`config.mk`:
```
export PLATFORM = asap7
export DESIGN_NAME = uart_tx_simple_flat
export DESIGN_NICKNAME = d
export VERILOG_FILES = /design/src/rtl/uart_tx_simple_if.sv /design/src/rtl/uart_tx_simple.sv /design/src/flat_wrapper.sv
export SDC_FILE = /design/constraint.sdc
export NUM_CORES = 1
export LEC_CHECK = 0
export BUFFER_PORTS_ARGS = -buffer_cell BUFx2_ASAP7_75t_R
export CORE_MARGIN = 2
export CORE_UTILIZATION = 50
export CORNER = TC
export DETAILED_ROUTE_END_ITERATION = 7
export PLACE_DENSITY = 0.81
export SYNTH_ARGS = -nofsm -noshare
export SYNTH_HDL_FRONTEND = slang
export SYNTH_SLANG_ARGS = --single-unit
```
`constraint.sdc`:
```
# times in ps, capacitances in fF
create_clock -name clk -period 790 [get_ports clk]
set_input_delay 79 -clock clk [delete_from_list [all_inputs] [get_ports clk]]
set_output_delay 79 -clock clk [all_outputs]
set_load 1 [all_outputs]
```
`src/rtl/uart_tx_simple_if.sv`:
```
// Byte-in / serial-out handshake bundle for uart_tx_simple.
// master drives bytes in; slave is the transmitter itself.
interface uart_tx_simple_if;
    logic [7:0] tx_byte;
    logic       tx_valid;
    logic       tx_ready;
    logic       serial_tx;
    logic       tx_busy;
    logic       tx_done;

    modport master (
        output tx_byte,
        output tx_valid,
        input  tx_ready,
        input  serial_tx,
        input  tx_busy,
        input  tx_done
    );

    modport slave (
        input  tx_byte,
        input  tx_valid,
        output tx_ready,
        output serial_tx,
        output tx_busy,
        output tx_done
    );
endinterface

```
`src/rtl/uart_tx_simple.sv`:
```
// UART transmitter: one byte per valid/ready handshake, sent LSB-first as
// start, 8 data bits, optional parity, then 1 or 2 stop bits.
module uart_tx_simple #(
    parameter int CLK_FREQ_HZ = 33330000,
    parameter int BAUD_RATE   = 115200,
    parameter int PARITY      = 0,
    parameter int STOP        = 1
) (
    input logic            clk,
    input logic            rst,
    uart_tx_simple_if.slave tx
);
    localparam int CLKS_PER_BIT = CLK_FREQ_HZ / BAUD_RATE;
    localparam int CNT_W        = (CLKS_PER_BIT > 2) ? $clog2(CLKS_PER_BIT) : 1;
    localparam logic [CNT_W-1:0] CNT_LAST = CNT_W'(CLKS_PER_BIT - 1);
    localparam logic [CNT_W-1:0] CNT_PRE  = CNT_W'(CLKS_PER_BIT - 2);
    localparam logic [2:0]       LAST_STOP_IDX = 3'(STOP - 1);
    localparam bit               HAS_PARITY = (PARITY != 0);
    localparam bit               ODD_PARITY = (PARITY == 1);

    generate
        if (PARITY < 0 || PARITY > 2 || (STOP != 1 && STOP != 2) || CLKS_PER_BIT < 2) begin : g_bad_params
            $error("uart_tx_simple: illegal parameters PARITY=%0d STOP=%0d CLKS_PER_BIT=%0d",
                   PARITY, STOP, CLKS_PER_BIT);
        end
    endgenerate

    typedef enum logic [2:0] {
        S_IDLE,
        S_START,
        S_DATA,
        S_PARITY,
        S_STOP
    } state_t;

    state_t           state_reg;
    logic [CNT_W-1:0] baud_cnt_reg;
    logic [2:0]       bit_idx_reg;
    logic [7:0]       shift_reg;
    logic             parity_reg;
    logic             serial_tx_reg;
    logic             tx_ready_reg;
    logic             tx_busy_reg;
    logic             tx_done_reg;

    logic bit_end;
    logic last_stop;

    assign bit_end   = (baud_cnt_reg == CNT_LAST);
    assign last_stop = (bit_idx_reg == LAST_STOP_IDX);

    always_ff @(posedge clk or posedge rst) begin
        if (rst) begin
            state_reg     <= S_IDLE;
            baud_cnt_reg  <= '0;
            bit_idx_reg   <= '0;
            shift_reg     <= '0;
            parity_reg    <= 1'b0;
            serial_tx_reg <= 1'b1;
            tx_ready_reg  <= 1'b1;
            tx_busy_reg   <= 1'b0;
            tx_done_reg   <= 1'b0;
        end else begin
            tx_done_reg <= 1'b0;
            case (state_reg)
                S_IDLE: begin
                    baud_cnt_reg <= '0;
                    bit_idx_reg  <= '0;
                    if (tx.tx_valid) begin
                        // Parity is fixed at latch time so later tx_byte changes cannot leak in.
                        shift_reg     <= tx.tx_byte;
                        parity_reg    <= ODD_PARITY ? ~^tx.tx_byte : ^tx.tx_byte;
                        serial_tx_reg <= 1'b0;
                        tx_ready_reg  <= 1'b0;
                        tx_busy_reg   <= 1'b1;
                        state_reg     <= S_START;
                    end
                end
                S_START: begin
                    if (bit_end) begin
                        baud_cnt_reg  <= '0;
                        serial_tx_reg <= shift_reg[0];
                        shift_reg     <= {1'b0, shift_reg[7:1]};
                        bit_idx_reg   <= '0;
                        state_reg     <= S_DATA;
                    end else begin
                        baud_cnt_reg <= baud_cnt_reg + 1'b1;
                    end
                end
                S_DATA: begin
                    if (bit_end) begin
                        baud_cnt_reg <= '0;
                        if (bit_idx_reg == 3'd7) begin
                            bit_idx_reg <= '0;
                            if (HAS_PARITY) begin
                                serial_tx_reg <= parity_reg;
                                state_reg     <= S_PARITY;
                            end else begin
                                serial_tx_reg <= 1'b1;
                                state_reg     <= S_STOP;
                            end
                        end else begin
                            serial_tx_reg <= shift_reg[0];
                            shift_reg     <= {1'b0, shift_reg[7:1]};
                            bit_idx_reg   <= bit_idx_reg + 1'b1;
                        end
                    end else begin
                        baud_cnt_reg <= baud_cnt_reg + 1'b1;
                    end
                end
                S_PARITY: begin
                    if (bit_end) begin
                        baud_cnt_reg  <= '0;
                        bit_idx_reg   <= '0;
                        serial_tx_reg <= 1'b1;
                        state_reg     <= S_STOP;
                    end else begin
                        baud_cnt_reg <= baud_cnt_reg + 1'b1;
                    end
                end
                S_STOP: begin
                    if (bit_end) begin
                        baud_cnt_reg <= '0;
                        if (last_stop) begin
                            bit_idx_reg  <= '0;
                            tx_ready_reg <= 1'b1;
                            tx_busy_reg  <= 1'b0;
                            state_reg    <= S_IDLE;
                        end else begin
                            bit_idx_reg <= bit_idx_reg + 1'b1;
                        end
                    end else begin
                        baud_cnt_reg <= baud_cnt_reg + 1'b1;
                        // Registered pulse lands on the final cycle of the last stop bit.
                        if (last_stop && baud_cnt_reg == CNT_PRE) begin
                            tx_done_reg <= 1'b1;
                        end
                    end
                end
                default: begin
                    state_reg     <= S_IDLE;
                    serial_tx_reg <= 1'b1;
                    tx_ready_reg  <= 1'b1;
                    tx_busy_reg   <= 1'b0;
                end
            endcase
        end
    end

    assign tx.serial_tx = serial_tx_reg;
    assign tx.tx_ready  = tx_ready_reg;
    assign tx.tx_busy   = tx_busy_reg;
    assign tx.tx_done   = tx_done_reg;

endmodule

```
`src/flat_wrapper.sv`:
```
// flat-port wrapper written by rule: the top's interface ports become plain ports
module uart_tx_simple_flat 
#(
    parameter int CLK_FREQ_HZ = 33330000,
    parameter int BAUD_RATE   = 115200,
    parameter int PARITY      = 0,
    parameter int STOP        = 1
)
  (clk, rst, tx_tx_byte, tx_tx_valid, tx_tx_ready, tx_serial_tx, tx_tx_busy, tx_tx_done);
  uart_tx_simple_if tx_i ();
  input logic clk;
  input logic rst;
  input wire logic [$bits(tx_i.tx_byte)-1:0] tx_tx_byte;
  input wire logic [$bits(tx_i.tx_valid)-1:0] tx_tx_valid;
  output wire logic [$bits(tx_i.tx_ready)-1:0] tx_tx_ready;
  output wire logic [$bits(tx_i.serial_tx)-1:0] tx_serial_tx;
  output wire logic [$bits(tx_i.tx_busy)-1:0] tx_tx_busy;
  output wire logic [$bits(tx_i.tx_done)-1:0] tx_tx_done;
  assign tx_i.tx_byte = tx_tx_byte;
  assign tx_i.tx_valid = tx_tx_valid;
  assign tx_tx_ready = tx_i.tx_ready;
  assign tx_serial_tx = tx_i.serial_tx;
  assign tx_tx_busy = tx_i.tx_busy;
  assign tx_tx_done = tx_i.tx_done;
  uart_tx_simple #(.CLK_FREQ_HZ(CLK_FREQ_HZ), .BAUD_RATE(BAUD_RATE), .PARITY(PARITY), .STOP(STOP)) u_core (.clk(clk), .rst(rst), .tx(tx_i));
endmodule
```
`asap7_excerpts/config.mk`:
```
# From asap7/config.mk (excerpt)
# The design's config.mk overrides what is set with ?=.
export DONT_USE_CELLS          = *x1p*_ASAP7* *xp*_ASAP7*
export DONT_USE_CELLS          += SDF* ICG*
export IO_PLACER_H             ?= M4
export IO_PLACER_V             ?= M5
export PLACE_DENSITY ?= 0.60
export MIN_ROUTING_LAYER       ?= M2
export MIN_CLK_ROUTING_LAYER   ?= M4
export MAX_ROUTING_LAYER       ?= M7
```
`asap7_excerpts/tech.lef`:
```
# From asap7/lef/asap7_tech_1x_201209.lef (excerpt)
LAYER M1
  TYPE ROUTING ;
  DIRECTION VERTICAL ;
  PITCH 0.036 ;
  WIDTH 0.018 ;
END M1
LAYER M2
  TYPE ROUTING ;
  DIRECTION HORIZONTAL ;
  WIDTH 0.018 ;
  PITCH 0.045 0.036 ;
END M2
LAYER M3
  TYPE ROUTING ;
  DIRECTION VERTICAL ;
  PITCH 0.036 ;
  WIDTH 0.018 ;
END M3
LAYER M4
  TYPE ROUTING ;
  DIRECTION HORIZONTAL ;
  PITCH 0.048 ;
  WIDTH 0.024 ;
END M4
LAYER M5
  TYPE ROUTING ;
  DIRECTION VERTICAL ;
  PITCH 0.048 ;
  WIDTH 0.024 ;
END M5
LAYER M6
  TYPE ROUTING ;
  DIRECTION HORIZONTAL ;
  PITCH 0.064 ;
  WIDTH 0.032 ;
END M6
LAYER M7
  TYPE ROUTING ;
  DIRECTION VERTICAL ;
  PITCH 0.064 ;
  WIDTH 0.032 ;
  TYPE ROUTING ;
  DIRECTION VERTICAL ;
END M7
# From asap7/lef/asap7sc7p5t_28_R_1x_220121a.lef (excerpt)
SITE asap7sc7p5t
  CLASS CORE ;
  SIZE 0.054 BY 0.270 ;
END asap7sc7p5t
```
`asap7_excerpts/setRC.tcl`:
```
# From asap7/setRC.tcl (excerpt)
# Resistance in kohm and capacitance in fF, per um of wire. Final timing uses extracted values instead.
set_layer_rc -layer M2 -resistance 4.62311E-02 -capacitance 1.84542E-01
set_layer_rc -layer M3 -resistance 3.63251E-02 -capacitance 1.53955E-01
set_layer_rc -layer M4 -resistance 2.03083E-02 -capacitance 1.89434E-01
set_layer_rc -layer M5 -resistance 1.93005E-02 -capacitance 1.71593E-01
set_layer_rc -layer M6 -resistance 1.18619E-02 -capacitance 1.76146E-01
set_layer_rc -layer M7 -resistance 1.25311E-02 -capacitance 1.47030E-01
set_wire_rc -signal -resistance 3.23151E-02 -capacitance 1.73323E-01
set_wire_rc -clock -resistance 5.13971E-02 -capacitance 1.44549E-01
```
`asap7_excerpts/cells.lib`:
```
/* Excerpt of the cell library that the flow read, with its values unchanged. It holds, for a
   selection of cell families, the type with the most instances after synthesis of the first run. It
   also covers part of the worst setup path after layout of the first run. Delay tables are given
   for some arcs of that path, cut to the rows and columns near its slews and loads. Where several
   tables fit an arc's edges, the slowest sets its delay; tables that set no delay on this path are
   left out. The other tables are samples, cut to their first index points. Units and nominal
   conditions, the same in each file, are given once. Everything else is left out. */
/* asap7/lib/NLDM/asap7sc7p5t_AO_RVT_TT_nldm_211120.lib.gz */
library (asap7sc7p5t_AO_RVT_TT_nldm_211120) {
  delay_model : table_lookup;
  capacitive_load_unit (1,ff);
  leakage_power_unit : "1pW";
  time_unit : "1ps";
  voltage_unit : "1V";
  nom_temperature : 25;
  nom_voltage : 0.7;
  operating_conditions (PVT_0P7V_25C) {
    process : 1;
    temperature : 25;
    voltage : 0.7;
  }
  lu_table_template (delay_template_7x7_x1) {
    variable_1 : input_net_transition;
    variable_2 : total_output_net_capacitance;
  }
  cell (AOI21x1_ASAP7_75t_R) {
    area : 0.11664;
    leakage_power () {
      value : 126.959;
    }
    pin (Y) {
      direction : output;
      function : "(!A1 * !B) + (!A2 * !B)";
      timing () {
        related_pin : "B";
        timing_sense : negative_unate;
        timing_type : combinational;
        when : "(A1 * !A2)";
        cell_fall (delay_template_7x7_x1) {
          index_1 ("80, 160");
          index_2 ("1.44, 2.88, 5.76");
          values ( \
            "23.5678, 31.1132, 42.687", \
            "31.4873, 41.7535, 57.5629" \
          );
        }
      }
    }
    pin (A1) {
      direction : input;
      capacitance : 1.11252;
      rise_capacitance : 1.09883;
      fall_capacitance : 1.11252;
    }
    pin (A2) {
      direction : input;
      capacitance : 0.963289;
      rise_capacitance : 0.963289;
      fall_capacitance : 0.962465;
    }
    pin (B) {
      direction : input;
      capacitance : 1.13437;
      rise_capacitance : 1.13437;
      fall_capacitance : 1.1324;
    }
  }
}
/* asap7/lib/NLDM/asap7sc7p5t_INVBUF_RVT_TT_nldm_220122.lib.gz */
library (asap7sc7p5t_INVBUF_RVT_TT_nldm_211120) {
  cell (INVx1_ASAP7_75t_R) {
    area : 0.04374;
    leakage_power () {
      value : 51.1588;
    }
    pin (Y) {
      direction : output;
      function : "!A";
    }
    pin (A) {
      direction : input;
      capacitance : 0.619928;
      rise_capacitance : 0.619928;
      fall_capacitance : 0.619647;
    }
  }
}
/* asap7/lib/NLDM/asap7sc7p5t_OA_RVT_TT_nldm_211120.lib.gz */
library (asap7sc7p5t_OA_RVT_TT_nldm_211120) {
  cell (OA211x2_ASAP7_75t_R) {
    area : 0.11664;
    leakage_power () {
      value : 158.446;
    }
    pin (Y) {
      direction : output;
      function : "(A1 * B * C) + (A2 * B * C)";
    }
    pin (A1) {
      direction : input;
      capacitance : 0.488092;
      rise_capacitance : 0.483123;
      fall_capacitance : 0.488092;
    }
    pin (A2) {
      direction : input;
      capacitance : 0.516908;
      rise_capacitance : 0.516651;
      fall_capacitance : 0.516908;
    }
    pin (B) {
      direction : input;
      capacitance : 0.393812;
      rise_capacitance : 0.393812;
      fall_capacitance : 0.387549;
    }
    pin (C) {
      direction : input;
      capacitance : 0.404454;
      rise_capacitance : 0.404454;
      fall_capacitance : 0.395856;
    }
  }
}
/* asap7/lib/NLDM/asap7sc7p5t_SEQ_RVT_TT_nldm_220123.lib */
library (asap7sc7p5t_SEQ_RVT_TT_nldm_220123) {
  lu_table_template (delay_template_7x7) {
    variable_1 : input_net_transition;
    variable_2 : total_output_net_capacitance;
  }
  power_lut_template (passive_power_template_7x1) {
    variable_1 : input_transition_time;
  }
  cell (DFFASRHQNx1_ASAP7_75t_R) {
    area : 0.37908;
    leakage_power () {
      value : 288.555;
    }
    pin (QN) {
      direction : output;
      function : "IQN";
      timing () {
        related_pin : "CLK";
        timing_sense : non_unate;
        timing_type : rising_edge;
        cell_rise (delay_template_7x7) {
          index_1 ("40, 80");
          index_2 ("5.76, 11.52");
          values ( \
            "89.7751, 114.05", \
            "97.6775, 121.97" \
          );
        }
      }
    }
    pin (CLK) {
      direction : input;
      capacitance : 0.462899;
      rise_capacitance : 0.462899;
      fall_capacitance : 0.461096;
      internal_power () {
        when : "(!D * !RESETN * !SETN * !QN)";
        rise_power (passive_power_template_7x1) {
          index_1 ("5, 10, 20");
          values ( \
            "0.267014, 0.264108, 0.259228" \
          );
        }
      }
    }
    pin (D) {
      direction : input;
      capacitance : 0.561679;
      rise_capacitance : 0.561679;
      fall_capacitance : 0.558755;
    }
    pin (RESETN) {
      direction : input;
      capacitance : 0.73979;
      rise_capacitance : 0.73979;
      fall_capacitance : 0.737324;
    }
    pin (SETN) {
      direction : input;
      capacitance : 1.07945;
      rise_capacitance : 1.07724;
      fall_capacitance : 1.07945;
    }
    ff (IQN,IQNN) {
      clear : "!SETN";
      clocked_on : "CLK";
      next_state : "!D";
      preset : "!RESETN";
    }
  }
}
/* asap7/lib/NLDM/asap7sc7p5t_SIMPLE_RVT_TT_nldm_211120.lib.gz */
library (asap7sc7p5t_SIMPLE_RVT_TT_nldm_211120) {
  lu_table_template (delay_template_7x7_x1) {
    variable_1 : input_net_transition;
    variable_2 : total_output_net_capacitance;
  }
  power_lut_template (power_template_7x7_x1) {
    variable_1 : input_transition_time;
    variable_2 : total_output_net_capacitance;
  }
  cell (NAND2x1_ASAP7_75t_R) {
    area : 0.08748;
    leakage_power () {
      value : 91.2355;
    }
    pin (Y) {
      direction : output;
      function : "(!A) + (!B)";
      internal_power () {
        related_pin : "B";
        rise_power (power_template_7x7_x1) {
          index_1 ("5, 10, 20");
          index_2 ("0.72, 1.44");
          values ( \
            "0.193895, 0.201608", \
            "0.186267, 0.19231", \
            "0.178721, 0.183319" \
          );
        }
      }
    }
    pin (A) {
      direction : input;
      capacitance : 0.990183;
      rise_capacitance : 0.990183;
      fall_capacitance : 0.953971;
    }
    pin (B) {
      direction : input;
      capacitance : 0.990331;
      rise_capacitance : 0.988843;
      fall_capacitance : 0.990331;
    }
  }
  cell (NOR2x1_ASAP7_75t_R) {
    area : 0.08748;
    pin (Y) {
      direction : output;
      function : "(!A * !B)";
      timing () {
        related_pin : "B";
        timing_sense : negative_unate;
        timing_type : combinational;
        cell_rise (delay_template_7x7_x1) {
          index_1 ("10, 20");
          index_2 ("0.72, 1.44");
          values ( \
            "9.71345, 12.7294", \
            "12.2779, 15.8252" \
          );
        }
      }
    }
    pin (A) {
      direction : input;
      capacitance : 1.00136;
      rise_capacitance : 0.963743;
      fall_capacitance : 1.00136;
    }
    pin (B) {
      direction : input;
      capacitance : 1.01718;
      rise_capacitance : 1.01718;
      fall_capacitance : 1.01471;
    }
  }
  cell (OR4x1_ASAP7_75t_R) {
    area : 0.10206;
    pin (Y) {
      direction : output;
      function : "(A) + (B) + (C) + (D)";
      timing () {
        related_pin : "D";
        timing_sense : positive_unate;
        timing_type : combinational;
        cell_fall (delay_template_7x7_x1) {
          index_1 ("20, 40");
          index_2 ("1.44, 2.88");
          values ( \
            "43.6281, 50.2253", \
            "47.0284, 53.5922" \
          );
        }
      }
    }
    pin (A) {
      direction : input;
      capacitance : 0.596175;
      rise_capacitance : 0.596175;
      fall_capacitance : 0.592498;
    }
    pin (B) {
      direction : input;
      capacitance : 0.551855;
      rise_capacitance : 0.541074;
      fall_capacitance : 0.551855;
    }
    pin (C) {
      direction : input;
      capacitance : 0.547777;
      rise_capacitance : 0.537029;
      fall_capacitance : 0.547777;
    }
    pin (D) {
      direction : input;
      capacitance : 0.567232;
      rise_capacitance : 0.554792;
      fall_capacitance : 0.567232;
    }
  }
  cell (XNOR2x1_ASAP7_75t_R) {
    area : 0.17496;
    pin (Y) {
      direction : output;
      function : "(A * B) + (!A * !B)";
      timing () {
        related_pin : "B";
        timing_sense : positive_unate;
        timing_type : combinational;
        when : "A";
        cell_fall (delay_template_7x7_x1) {
          index_1 ("10, 20, 40, 80");
          index_2 ("0.72, 1.44");
          values ( \
            "19.1761, 21.5968", \
            "22.696, 25.1206", \
            "28.4958, 30.9651", \
            "36.5114, 39.0664" \
          );
        }
      }
    }
    pin (A) {
      direction : input;
      capacitance : 1.51956;
      rise_capacitance : 1.48636;
      fall_capacitance : 1.51956;
    }
    pin (B) {
      direction : input;
      capacitance : 1.51635;
      rise_capacitance : 1.50544;
      fall_capacitance : 1.51635;
    }
  }
}
```
### After elaboration in Yosys (flattened, before gate mapping)

Cells that the tools add are included.

| storage, ports and cells | value |
|---|---|
| bits in registers | 27 |
| latch bits | 0 |
| bits in writable memories | 0 |
| bits in read-only memories | 0 |
| input port bits | 11 |
| output and inout port bits | 4 |
| logic and storage cells | 79 |
| memories kept | 0 |

| operators by class | value |
|---|---|
| add/sub/neg operators | 2 |
| multipliers | 0 |
| div/mod/pow operators | 0 |
| $lt $le $gt $ge | 0 |
| eq/ne operators | 16 |
| shift operators | 0 |
| mux-type cells | 37 |
| bitwise operators | 2 |
| reductions and logical operators | 14 |

Operators with widths:

| kind | count |
|---|---|
| $mux W3 | 12 |
| $mux W8 | 4 |
| $pmux W8 S3 | 1 |
| $eq A9 B9 Y1 const B | 2 |
| $pmux W9 S2 | 1 |
| $pmux W3 S5 | 1 |
| $ne A2 B1 Y1 const B | 7 |
| $mux W1 | 13 |
| $pmux W3 S4 | 1 |
| $reduce_and A5 Y1 | 2 |
| $add A9 B1 Y9 const B | 1 |
| $mux W9 | 1 |
| $reduce_and A4 Y1 | 2 |
| $reduce_and A7 Y1 | 1 |
| $eq A3 B2 Y1 const B | 2 |
| $eq A3 B3 Y1 const B | 2 |
| $logic_not A3 Y1 | 2 |
| $pmux W1 S3 | 2 |
| $pmux W1 S5 | 1 |
| $ne A2 B2 Y1 const B | 2 |
| $reduce_bool A4 Y1 | 1 |
| $reduce_or A4 Y1 | 1 |
| $add A3 B1 Y3 const B | 1 |
| $eq A3 B1 Y1 const B | 1 |
| 6 further kinds | 7 |

### Logic depth before layout (Yosys ltp)

Gate-level depths: netlist of the first run.

| depth | value |
|---|---|
| word-level depth | 5 |
| gate-level depth with buffers | 7 |
| gate-level depth less buffers | 5 |

### Worst setup path before layout of the first run

OpenSTA, ideal clock, no wires.

| path | value |
|---|---|
| path kind | flip-flop to flip-flop |
| start point | register u_core.baud_cnt_reg[0] |
| end point | register u_core.bit_idx_reg[2] |
| library setup time | 18.5 ps |
| data arrival time | 256.9 ps |
| data required time | 771.5 ps |
| setup slack | 514.6 ps |
| cell stages (with the launch flop) | 6 |
| path buffers | 0 |
| period minus slack after synthesis | 275.4 ps |
| path through | DFFASRHQNx1 -> AND4x1 -> AND5x2 -> MAJx3 -> AND5x1 -> OR3x2 |

| on the way | value |
|---|---|
| longest elaborated chain between the ends | 3 |
| elaborated cells between the ends (all ways) | 5 |
| those cells by class | eq/ne (4); reduce/logical (1) |

RTL lines:

| what | RTL line | text |
|---|---|---|
| start: declaration | uart_tx_simple.sv:37 | `logic [CNT_W-1:0] baud_cnt_reg;` |
| start signal: assignment | uart_tx_simple.sv:87 | `baud_cnt_reg <= baud_cnt_reg + 1'b1;` |
| start signal: assignment | uart_tx_simple.sv:108 | `baud_cnt_reg <= baud_cnt_reg + 1'b1;` |
| start signal: assignment | uart_tx_simple.sv:118 | `baud_cnt_reg <= baud_cnt_reg + 1'b1;` |
| $eq A9 B9 Y1 (*) | uart_tx_simple.sv:49 | `assign bit_end = (baud_cnt_reg == CNT_LAST);` |
| $ne A2 B1 Y1 (no line) | -- |  |
| $reduce_and A4 Y1 (no line) (*) | -- |  |
| end signal: assignment | uart_tx_simple.sv:105 | `bit_idx_reg <= bit_idx_reg + 1'b1;` |
| end signal: assignment | uart_tx_simple.sv:130 | `bit_idx_reg <= bit_idx_reg + 1'b1;` |
| end: declaration | uart_tx_simple.sv:38 | `logic [2:0] bit_idx_reg;` |

Every way passes the cells marked *; elsewhere a longest branch is shown, timed or not.
A chain may end at the register's enable or synchronous reset.

### Final worst setup path of the first run

| path | value |
|---|---|
| start point | register u_core.state_reg[2] |
| end point | register u_core.baud_cnt_reg[8] |

| on the way | value |
|---|---|
| longest elaborated chain between the ends | 3 |
| elaborated cells between the ends (all ways) | 8 |
| those cells by class | eq/ne (4); mux (1); reduce/logical (3) |

RTL lines:

| what | RTL line | text |
|---|---|---|
| start: declaration | uart_tx_simple.sv:36 | `state_t state_reg;` |
| start signal: assignment | uart_tx_simple.sv:54 | `state_reg <= S_IDLE;` |
| start signal: assignment | uart_tx_simple.sv:76 | `state_reg <= S_START;` |
| start signal: assignment | uart_tx_simple.sv:85 | `state_reg <= S_DATA;` |
| $eq A3 B1 Y1, or another cell as far along | uart_tx_simple.sv:65 | `case (state_reg)` |
| $reduce_or A4 Y1 (no line) | -- |  |
| $pmux W9 S2 or $reduce_bool A2 Y1 (tied branches) | -- |  |

Parallel ways exist; a longest one is shown, timed or not.

### The excerpt's cells in the synthesized netlist of the first run

Instances and area:

| cell type | count | area (um^2) |
|---|---|---|
| DFFASRHQNx1 | 27 | 10.235 |
| NAND2x1 | 22 | 1.925 |
| INVx1 | 17 | 0.744 |
| AOI21x1 | 10 | 1.166 |
| OA211x2 | 10 | 1.166 |
| NOR2x1 | 4 | 0.350 |
| OR4x1 | 2 | 0.204 |
| XNOR2x1 | 1 | 0.175 |
| other types (22) | 53 | 5.745 |
| all cells | 146 | 21.710 |

### Worst setup path after layout of the first run, arc by arc

With extracted wires. A load is pins plus wire; the timer also models wire resistance, so a delay can differ from the table's value at that load.

| launch | value |
|---|---|
| path kind | flip-flop to flip-flop |
| clock arrival at the launching flip-flop | 50.6 ps |

Arc by arc:

| cell type | timing arc | edge in and out | wire delay to the input (ps) | input slew (ps) | output load (fF) | arc delay (ps) | arrival at the output (ps) |
|---|---|---|---|---|---|---|---|
| DFFASRHQNx1 | CLK -> QN | rise -> rise | 0.0 | 44.8 | 10.64 | 110.6 | 161.1 |
| AOI21x1 | B -> Y | rise -> fall | 1.0 | 109.0 | 3.97 | 39.7 | 201.9 |
| OR3x1 | B -> Y | fall -> fall | 0.4 | 47.4 | 3.89 | 49.8 | 252.1 |
| OR4x1 | D -> Y | fall -> fall | 0.5 | 34.8 | 2.17 | 49.4 | 302.0 |
| XNOR2x1 | B -> Y | fall -> fall | 0.1 | 25.3 | 1.09 | 25.5 | 327.6 |
| NOR2x1 | B -> Y | fall -> rise | 0.1 | 15.3 | 0.62 | 10.6 | 338.3 |

| end of the path | value |
|---|---|
| data arrival time | 338.3 ps |
| data required time | 823.9 ps |
| setup slack | 485.6 ps |

==> run_results.csv, run 1 <==
group,metric,value,unit
place,place_ws,490,ps
worst_setup_path,cp_data_required_time,824,ps
cells_and_area,nets,199,
die,coreArea,40.6,um2
sta,post-route-period-util,38.5,%
worst_setup_path,worst-setup-path-type,"reg2reg",
global_routing,grt_pass1_wl,593,um
cells_and_area,fill_cells,206,
sta,relSlewSlack,59.7,%
place,dpl_cell_area,24.9,um2
worst_setup_path,reg2reg_to,"u_core.baud_cnt_reg[8]",
pwr,power_frac_clock,11.6,%
status,status,"finished clean",
die,initial_utilization,53.5,%
worst_setup_path,r2r_slack,486,ps
die,die_w,10.6,um
global_routing,grt_overflow,0,
run,max_cap_viol_count,0,
synth,synth_seq_cells,27,
global_routing,globalRouteTotalUtil,3.95,%
worst_setup_path,rr_worst_depth,5,
sta,clock-skew-final,5.83,ps
synth,synthTopCellsByArea,"DFFASRHQNx1 47%, NAND2x1 8.9%, AOI21x1 5.4%, OA211x2 5.4%, AND3x1 3.6%",
die,die_height,10.6,um
synth,syn_avg_cell_area,0.149,um2
pwr,power_density,7110,nW/um2
worst_setup_path,critPathMaxFanout,12,
place,portBuffers,14,
pwr,sequentialPowerShare,39.7,%
sta,hold_viol,0,
cts,cts-root-buf,"BUFx2",
cells_and_area,insertedDiodeCount,0,
cts,cts_resized,0,
pwr,cellLeakagePower,16.0,nW
die,die_area,112,um2
synth,yosys_warnings,1,
synth,synth_cells,146,
hold_path,min_path_type,"in2async",
routing,drt_iter0_markers,43,
cells_and_area,design_area,25.3,um2
cells_and_area,finish.utilization,62.5,%
cts,postCtsHoldBufs,0,
synth,synth.distinct_cells,30,
cells_and_area,largest_register_ffs,9,
cells_and_area,layout_common_cells,"27 x DFFASRHQNx1, 27 x TIEHIx1, 22 x NAND2x1, 17 x INVx1, 17 x BUFx2",
synth,synth_ff_type,"DFFASRHQNx1",
worst_setup_path,cpPeakStageDelay,111,ps
worst_setup_path,critPathCapture,"u_core.baud_cnt_reg[8]",
place,gp_congestion,0.492,
routing,drc,0,
synth,yosysSeqAreaShare,47.1,%
cells_and_area,areaGrowthSynthToFinish,16.7,%
place,dp_cells,229,
global_routing,grt_max_degree,28,
cts,clock_path_buffers,2,
sta,finalSetupViolations,0,
routing,vias,1454,
cells_and_area,layout-drive-gt1-share,24.1,%
worst_setup_path,startpoint_type,"register",
routing,viasPerCell,6.24,
pwr,pwr-share-comb,48.7,%
worst_setup_path,worstPathCellList,"AOI21x1 -> OR3x1 -> OR4x1 -> XNOR2x1 -> NOR2x1",
cts,cts_sinks,27,
place,place_hpwl,272,um
worst_setup_path,cp_data_arrival_time,338,ps
sta,setup_tns,0,ps
synth,async_flop_share,100,%
worst_setup_path,critPathLaunch,"u_core.state_reg[2]",
worst_setup_path,cp_top_family,"flip-flops",
pwr,switchingPower,0.0772,mW
cts,clkTransAtPathRegs,45,ps
cells_and_area,final_cell_count_no_fill,233,
worst_setup_path,crit_buf_inv,0,
worst_setup_path,critPathSlowestCell,"DFFASRHQNx1",
routing,dr.pass1.iters,2,
sta,fmax,3290,MHz
routing,wl_per_cell,1.47,um
cells_and_area,multi_input_area,10.3,um2
global_routing,grt_pass1_vias,1367,
cts,clk-insertion-delay-late,51,ps
worst_setup_path,critPathCaptureType,"register",
sta,finalWorstSetupSlack,486,ps
cts,numCtsBuffers,3,
routing,totalWireLength,343,um
synth,yosysTopAreaCellShare,47.1,%
cts,cts_tree,"done",
sta,maxSlewViolCount,0,
die,ioPinCount,15,
cts,postCtsSetupBuffers,0,
pwr,internal_power,0.103,mW
worst_setup_path,cp.depth,5,
die,rows,23,
pwr,switching_share,42.8,%
synth,yosys.area.top_type,"DFFASRHQNx1",
cts,cts.htree.levels,1,
sta,period_minus_slack,304,ps
pwr,peakVddDrop,3140,uV
cells_and_area,register_area,10.2,um2
sta,rsz0062_at_grt,"no",
worst_setup_path,r2r-start,"u_core.state_reg[2]",
sta,worst_pin_slew,129,ps
synth,netlist_area,21.7,um2
routing,ant_nets,0,
[Yosys cell counts, types with 3 or more instances]
library cell  number
DFFASRHQNx1       27
NAND2x1           22
INVx1             17
AOI21x1           10
OA211x2           10
AND3x1             9
AO21x1             8
OAI21x1            5
NOR2x1             4
OR2x2              4
OR3x1              4
AND4x1             3
BUFx3              3
[tightest hold or removal path: stages]
cell,delay [ps]
BUFx2,15
INVx1,7
BUFx3,41
[power groups by stage]
stage	registers [mW]	logic [mW]	clock network [mW]
after floorplan	0.0666	0.0855	0
after global placement	0.0724	0.0860	0
after detailed placement	0.0730	0.0881	0
after CTS	0.0715	0.0884	0.0212
after global routing	0.0727	0.0930	0.0223
final	0.0715	0.0877	0.0209
[area by class of cell]
class,instances,area share (%)
Multi-Input combinational cell,97,40.7
Sequential cell,27,40.4
Tap cell,46,5.29
Tie cell,27,4.66
Timing Repair Buffer,15,4.37
Inverter,17,2.93
Clock buffer,4,1.67
[how the worst min path moves through the flow]
stage                          endpoint  cells past startpoint
floorplan           u_core.shift_reg[0]                      1
global placement    u_core.shift_reg[6]                      1
detailed placement  u_core.shift_reg[5]                      1
CTS                 u_core.shift_reg[7]                      3
global route        u_core.shift_reg[7]                      3
finish              u_core.shift_reg[7]                      3
[stage by stage]
step,hold WS (ps),power [mW]
CTS,51.1,0.181
floorplan,55.0,0.152
global placement,56.6,0.158
detailed placement,57.3,0.161
global route,51.1,0.188
finish,49.3,0.180
[cells by family after synthesis]
| kind of cell | synth area share [%] |
|---|---|
| and+or+nand+nor | 23.9 |
| AOI/OAI and AO/OA | 19.9 |
| DFF | 47.1 |
| buffers and inverters | 5.17 |
| xor gates and xnor gates | 3.02 |
| adders and majority gates | 0.672 |
| other | 0.201 |
[metal layers]
metal,vias to the layer above,wire [um],GRT usage [%]
M4,16,30,1.15
M2,802,124,8.66
M1,557,-,-
M3,79,168,7.74
M7,-,0,0
M6,0,0,0
M5,0,20,1.70
Note: power is estimated with default switching activity, not from simulation.
==> run 2, diff against run 1 <==
Clock period 790 ps to 302 ps, I/O delays scaled along.
==> run 2 against run 1 <==
Effect of this change:
- total power grew to 2.6 times the previous value
- clock skew is 0.83 ps lower
- critical path type unchanged
- cell count is 3.4% higher
- non-clock buffer count is 8 higher
==> run_results.csv, run 2 (synthesis results as in run 1) <==
group,metric,value,unit
worst_setup_path,cpPeakStageDelay,88,ps
routing,viasPerCell,6.08,
sta,relSlewSlack,49.5,%
cts,clk-insertion-delay-late,51,ps
cells_and_area,areaGrowthSynthToFinish,19.3,%
routing,ant_nets,0,
worst_setup_path,cp_data_arrival_time,321,ps
worst_setup_path,cp_data_required_time,338,ps
global_routing,grt_max_degree,19,
routing,routedLengthm2,137,um
sta,rsz0062_at_grt,"no",
sta,maxSlewViolCount,0,
routing,dr.pass1.iters,4,
cts,cts.htree.levels,1,
global_routing,grt_pass1_wl,627,um
sta,whs,5.38,ps
sta,hold_viol,0,
cells_and_area,insertedDiodeCount,0,
worst_setup_path,critPathSlowestCell,"DFFASRHQNx1",
worst_setup_path,critPathCaptureType,"register",
run,max_cap_viol_count,0,
sta,clock-skew-final,4.99,ps
sta,period_minus_slack,285,ps
routing,routed-wl-m4,21,um
place,place_ws,17.0,ps
routing,totalWireLength,366,um
hold_path,min_path_type,"in2reg",
die,coreArea,40.6,um2
die,die_w,10.6,um
cells_and_area,nets,207,
routing,vias,1466,
sta,finalWorstSetupSlack,17.0,ps
global_routing,grt_pass1_vias,1448,
cts,numCtsBuffers,3,
routing,drc,0,
die,die_height,10.6,um
cells_and_area,fill_cells,222,
cts,cts_sinks,27,
pwr,peakVddDrop,6390,uV
pwr,cellLeakagePower,17.0,nW
place,place_hpwl,300,um
sta,worst_pin_slew,162,ps
worst_setup_path,worst-setup-path-type,"reg2reg",
die,rows,23,
cts,clock_path_buffers,2,
cells_and_area,layout-drive-gt1-share,27.2,%
global_routing,grt_overflow,0,
sta,finalSetupViolations,0,
global_routing,globalRouteTotalUtil,4.20,%
cts,postCtsHoldBufs,0,
cts,cts_tree,"done",
place,gp_congestion,0.493,
routing,route.m3.wl,185,um
cells_and_area,layout_common_cells,"27 x DFFASRHQNx1, 27 x TIEHIx1, 22 x NAND2x1, 18 x BUFx2, 17 x INVx1",
sta,fmax,3510,MHz
worst_setup_path,startpoint_type,"register",
cts,postCtsSetupBuffers,0,
sta,post-route-period-util,94.4,%
worst_setup_path,worstPathCellList,"OA31x2 -> OA221x2 -> AO21x1 -> OA211x2 -> AOI21x1",
die,initial_utilization,53.5,%
cells_and_area,largest_register_ffs,9,
pwr,power_density,18300,nW/um2
status,status,"finished clean",
routing,drt_iter0_markers,37,
cts,cts-root-buf,"BUFx2",
worst_setup_path,critPathMaxFanout,8,
cts,cts_resized,0,
sta,setup_tns,0,ps
die,ioPinCount,15,
die,die_area,112,um2
cts,clkTransAtPathRegs,44,ps
place,portBuffers,14,
routing,wl_per_cell,1.52,um
## run 2: cell type report
cell class / count / area [um2] / share of cell area, %
clock buffers: 4 / 0.292 / 1.13
inverters: 17 / 0.744 / 2.87
multi-input cells: 97 / 10.3 / 39.8
flip-flops and latches: 27 / 10.2 / 39.5
well taps: 46 / 1.34 / 5.18
tie cells: 27 / 1.18 / 4.56
repair buffers: 23 / 1.81 / 6.98
## run 2: worst paths after layout
check	start	endpoint	slack [ps]	depth (start not counted)
max in group asynchronous	rst	u_core.baud_cnt_reg[4]	205	3
worst min-delay path	tx_tx_byte[7]	u_core.shift_reg[7]	5	3
min in group asynchronous	rst	u_core.shift_reg[6]	10	2
worst min register to register	u_core.shift_reg[0]	u_core.shift_reg[0]	54	1
worst max-delay path	u_core.state_reg[0]	u_core.shift_reg[5]	17	5
worst max register to register	u_core.state_reg[0]	u_core.shift_reg[5]	17	5
## run 2: worst max-delay path: cells and delay by family (launching register included)
family	cells	cell delay [ps]
AOI/OAI and AO/OA	5	181
DFF	1	88
## run 2: power breakdown
| part | switching, mW | internal (mW) | leakage (nW) |
|---|---|---|---|
| clock network | 0.0304 | 0.0136 | 0.273 |
| logic | 0.139 | 0.113 | 12.3 |
| registers | 0.0360 | 0.143 | 4.42 |
## run 2: metal layers
layer,vias up,global-route usage (%),share of wire (%)
M5,0,1.74,5.7
M7,-,0,0
M6,0,0,0
M4,13,1.19,5.7
M3,55,8.87,51
M2,826,8.55,37
M1,572,-,-
## run 2: per-stage QoR
stage / cell area, um2 / utilization, % / instances / total power [mW]
finish: 25.9 / 63.9 / 241 / 0.475
detailed placement: 25.6 / 63.1 / 237 / 0.436
CTS: 25.9 / 63.9 / 241 / 0.477
global placement: 25.6 / 63.1 / 237 / 0.427
global route: 25.9 / 63.9 / 241 / 0.495
floorplan: 22.8 / - / 172 / 0.398
==> run 3, diff against run 2 <==
Settings changed: PLACE_DENSITY 0.81 to 0.71.
Clock period 302 ps to 370 ps, I/O delays scaled along.
==> run 3 against run 2 <==
Effect of this change:
- core utilization fell by 1.7 points
- via count is 2.7% higher
- clock-buffer cell count unchanged
- fmax is 6.5% lower
- critical path type unchanged
- global-route usage about the same
- flip-flop and latch count stayed put
- highest routed layer unchanged
- register-to-register slack improved by 48 ps
- clock skew up 0.29 ps
- clock power down 17%
==> run_results.csv, run 3 (synthesis results as in run 1) <==
group,metric,value,unit
global_routing,grt_use_m4,1.19,%
worst_setup_path,cpPeakStageDelay,104,ps
place,portBuffers,14,
die,die_w,10.6,um
pwr,power_frac_clock,9.6,%
cts,cts.htree.levels,1,
cells_and_area,nets,199,
cts,cts_tree,"done",
run,max_cap_viol_count,0,
global_routing,grt_pass1_vias,1395,
routing,wl_per_cell,1.67,um
cts,postCtsSetupBuffers,0,
cts,postCtsHoldBufs,0,
hold_path,min_path_type,"in2async",
pwr,internal_power,0.211,mW
cts,clkTransAtPathRegs,45,ps
pwr,switching_share,44.0,%
routing,ant_nets,0,
worst_setup_path,rr_worst_depth,5,
pwr,power_density,15000,nW/um2
routing,drt_iter0_markers,40,
routing,drc,0,
global_routing,use_m3,9.34,%
routing,vias,1505,
die,die_height,10.6,um
global_routing,grt_max_degree,16,
sta,post-route-period-util,82.4,%
status,status,"finished clean",
cts,numCtsBuffers,3,
worst_setup_path,critPathSlowestCell,"DFFASRHQNx1",
sta,maxSlewViolCount,0,
worst_setup_path,r2r_slack,65,ps
worst_setup_path,critPathMaxFanout,10,
sta,clock-skew-final,5.29,ps
worst_setup_path,startpoint_type,"register",
global_routing,grt_pass1_wl,625,um
pwr,pwr-share-comb,49.9,%
cts,cts_sinks,27,
global_routing,globalRouteTotalUtil,4.20,%
cts,cts-root-buf,"BUFx2",
routing,viasPerCell,6.46,
cts,clock_path_buffers,2,
pwr,switchingPower,0.166,mW
cts,cts_resized,0,
worst_setup_path,cp.depth,5,
cells_and_area,layout_common_cells,"27 x DFFASRHQNx1, 27 x TIEHIx1, 22 x NAND2x1, 18 x BUFx2, 17 x INVx1",
worst_setup_path,worst-setup-path-type,"reg2reg",
cells_and_area,layout-drive-gt1-share,24.1,%
sta,whs,9.03,ps
pwr,peakVddDrop,4980,uV
worst_setup_path,cp_data_arrival_time,336,ps
cells_and_area,areaGrowthSynthToFinish,16.1,%
die,ioPinCount,15,
worst_setup_path,cp_top_family,"flip-flops",
worst_setup_path,crit_buf_inv,0,
worst_setup_path,critPathCaptureType,"register",
pwr,cellLeakagePower,15.7,nW
sta,relSlewSlack,57.8,%
sta,finalSetupViolations,0,
worst_setup_path,worstPathCellList,"AND2x2 -> AND3x1 -> AO21x1 -> OA211x2 -> AOI21x1",
cells_and_area,insertedDiodeCount,0,
die,rows,23,
routing,totalWireLength,388,um
place,place_hpwl,303,um
die,initial_utilization,53.5,%
sta,fmax,3280,MHz
worst_setup_path,cp_data_required_time,402,ps
sta,period_minus_slack,305,ps
pwr,sequentialPowerShare,40.5,%
cells_and_area,largest_register_ffs,9,
place,gp_congestion,0.526,
global_routing,use_m2,8.56,%
sta,worst_pin_slew,135,ps
routing,dr.pass1.iters,3,
global_routing,grt_overflow,0,
global_routing,grt-busiest-layer,"M3",
cts,clk-insertion-delay-late,51,ps
die,die_area,112,um2
sta,setup_tns,0,ps
sta,rsz0062_at_grt,"no",
sta,hold_viol,0,
die,coreArea,40.6,um2
## run 3: changes by cell type in the layout (fill, tap and decap cells not counted), sizes merged
cell	before	now
BUF	27	19
## run 3: final cells by class
class / instances / area, um2
fill: 244 / 15.4
multi-input combinational: 97 / 10.3
sequential: 27 / 10.2
tap: 46 / 1.34
tie: 27 / 1.18
timing repair buffer: 15 / 1.11
inverter: 17 / 0.744
clock buffer: 4 / 0.292
## run 3: worst register-to-register path, stage delays in order (launching register included)
cell and delay, ps:
DFFASRHQNx1 104, AND2x2 48, AND3x1 30, AO21x1 40
OA211x2 48, AOI21x1 15
## run 3: power by group through the flow
| stage | Combinational [mW] | Sequential (mW) | Clock, mW |
|---|---|---|---|
| 3_5_place_dp | 0.188 | 0.156 | 0 |
| 5_1_grt | 0.199 | 0.155 | 0.0391 |
| 6_report | 0.188 | 0.153 | 0.0363 |
| 4_1_cts | 0.189 | 0.153 | 0.0367 |
| 2_1_floorplan | 0.183 | 0.142 | 0 |
| 3_3_place_gp | 0.186 | 0.155 | 0 |
## run 3: final timing paths
path	endpoint	from
max in group asynchronous	u_core.state_reg[0]	rst
worst max register to register	u_core.shift_reg[6]	u_core.state_reg[1]
worst max-delay path	u_core.shift_reg[6]	u_core.state_reg[1]
worst min-delay path	u_core.baud_cnt_reg[1]	rst
min in group clk	u_core.shift_reg[7]	tx_tx_byte[7]
worst min register to register	u_core.shift_reg[5]	u_core.shift_reg[5]
## run 3: layer usage
layer	vias up	routed length, um
M1	556	-
M2	868	140
M3	69	210
M4	12	23
M5	0	13
M6	0	0
M7	-	0
## run 3: stage by stage
stage          instances  total power, mW  setup slack (ps)  area [um2]  utilization [%]
2_1_floorplan        172            0.325              94.6        22.8                -
6_report             233            0.377              65.1        25.2             62.1
3_5_place_dp         229            0.344              72.4        24.9             61.4
5_1_grt              233            0.393              58.0        25.2             62.1
3_3_place_gp         229            0.341              72.6        24.9             61.4
4_1_cts              233            0.379              66.2        25.2             62.1
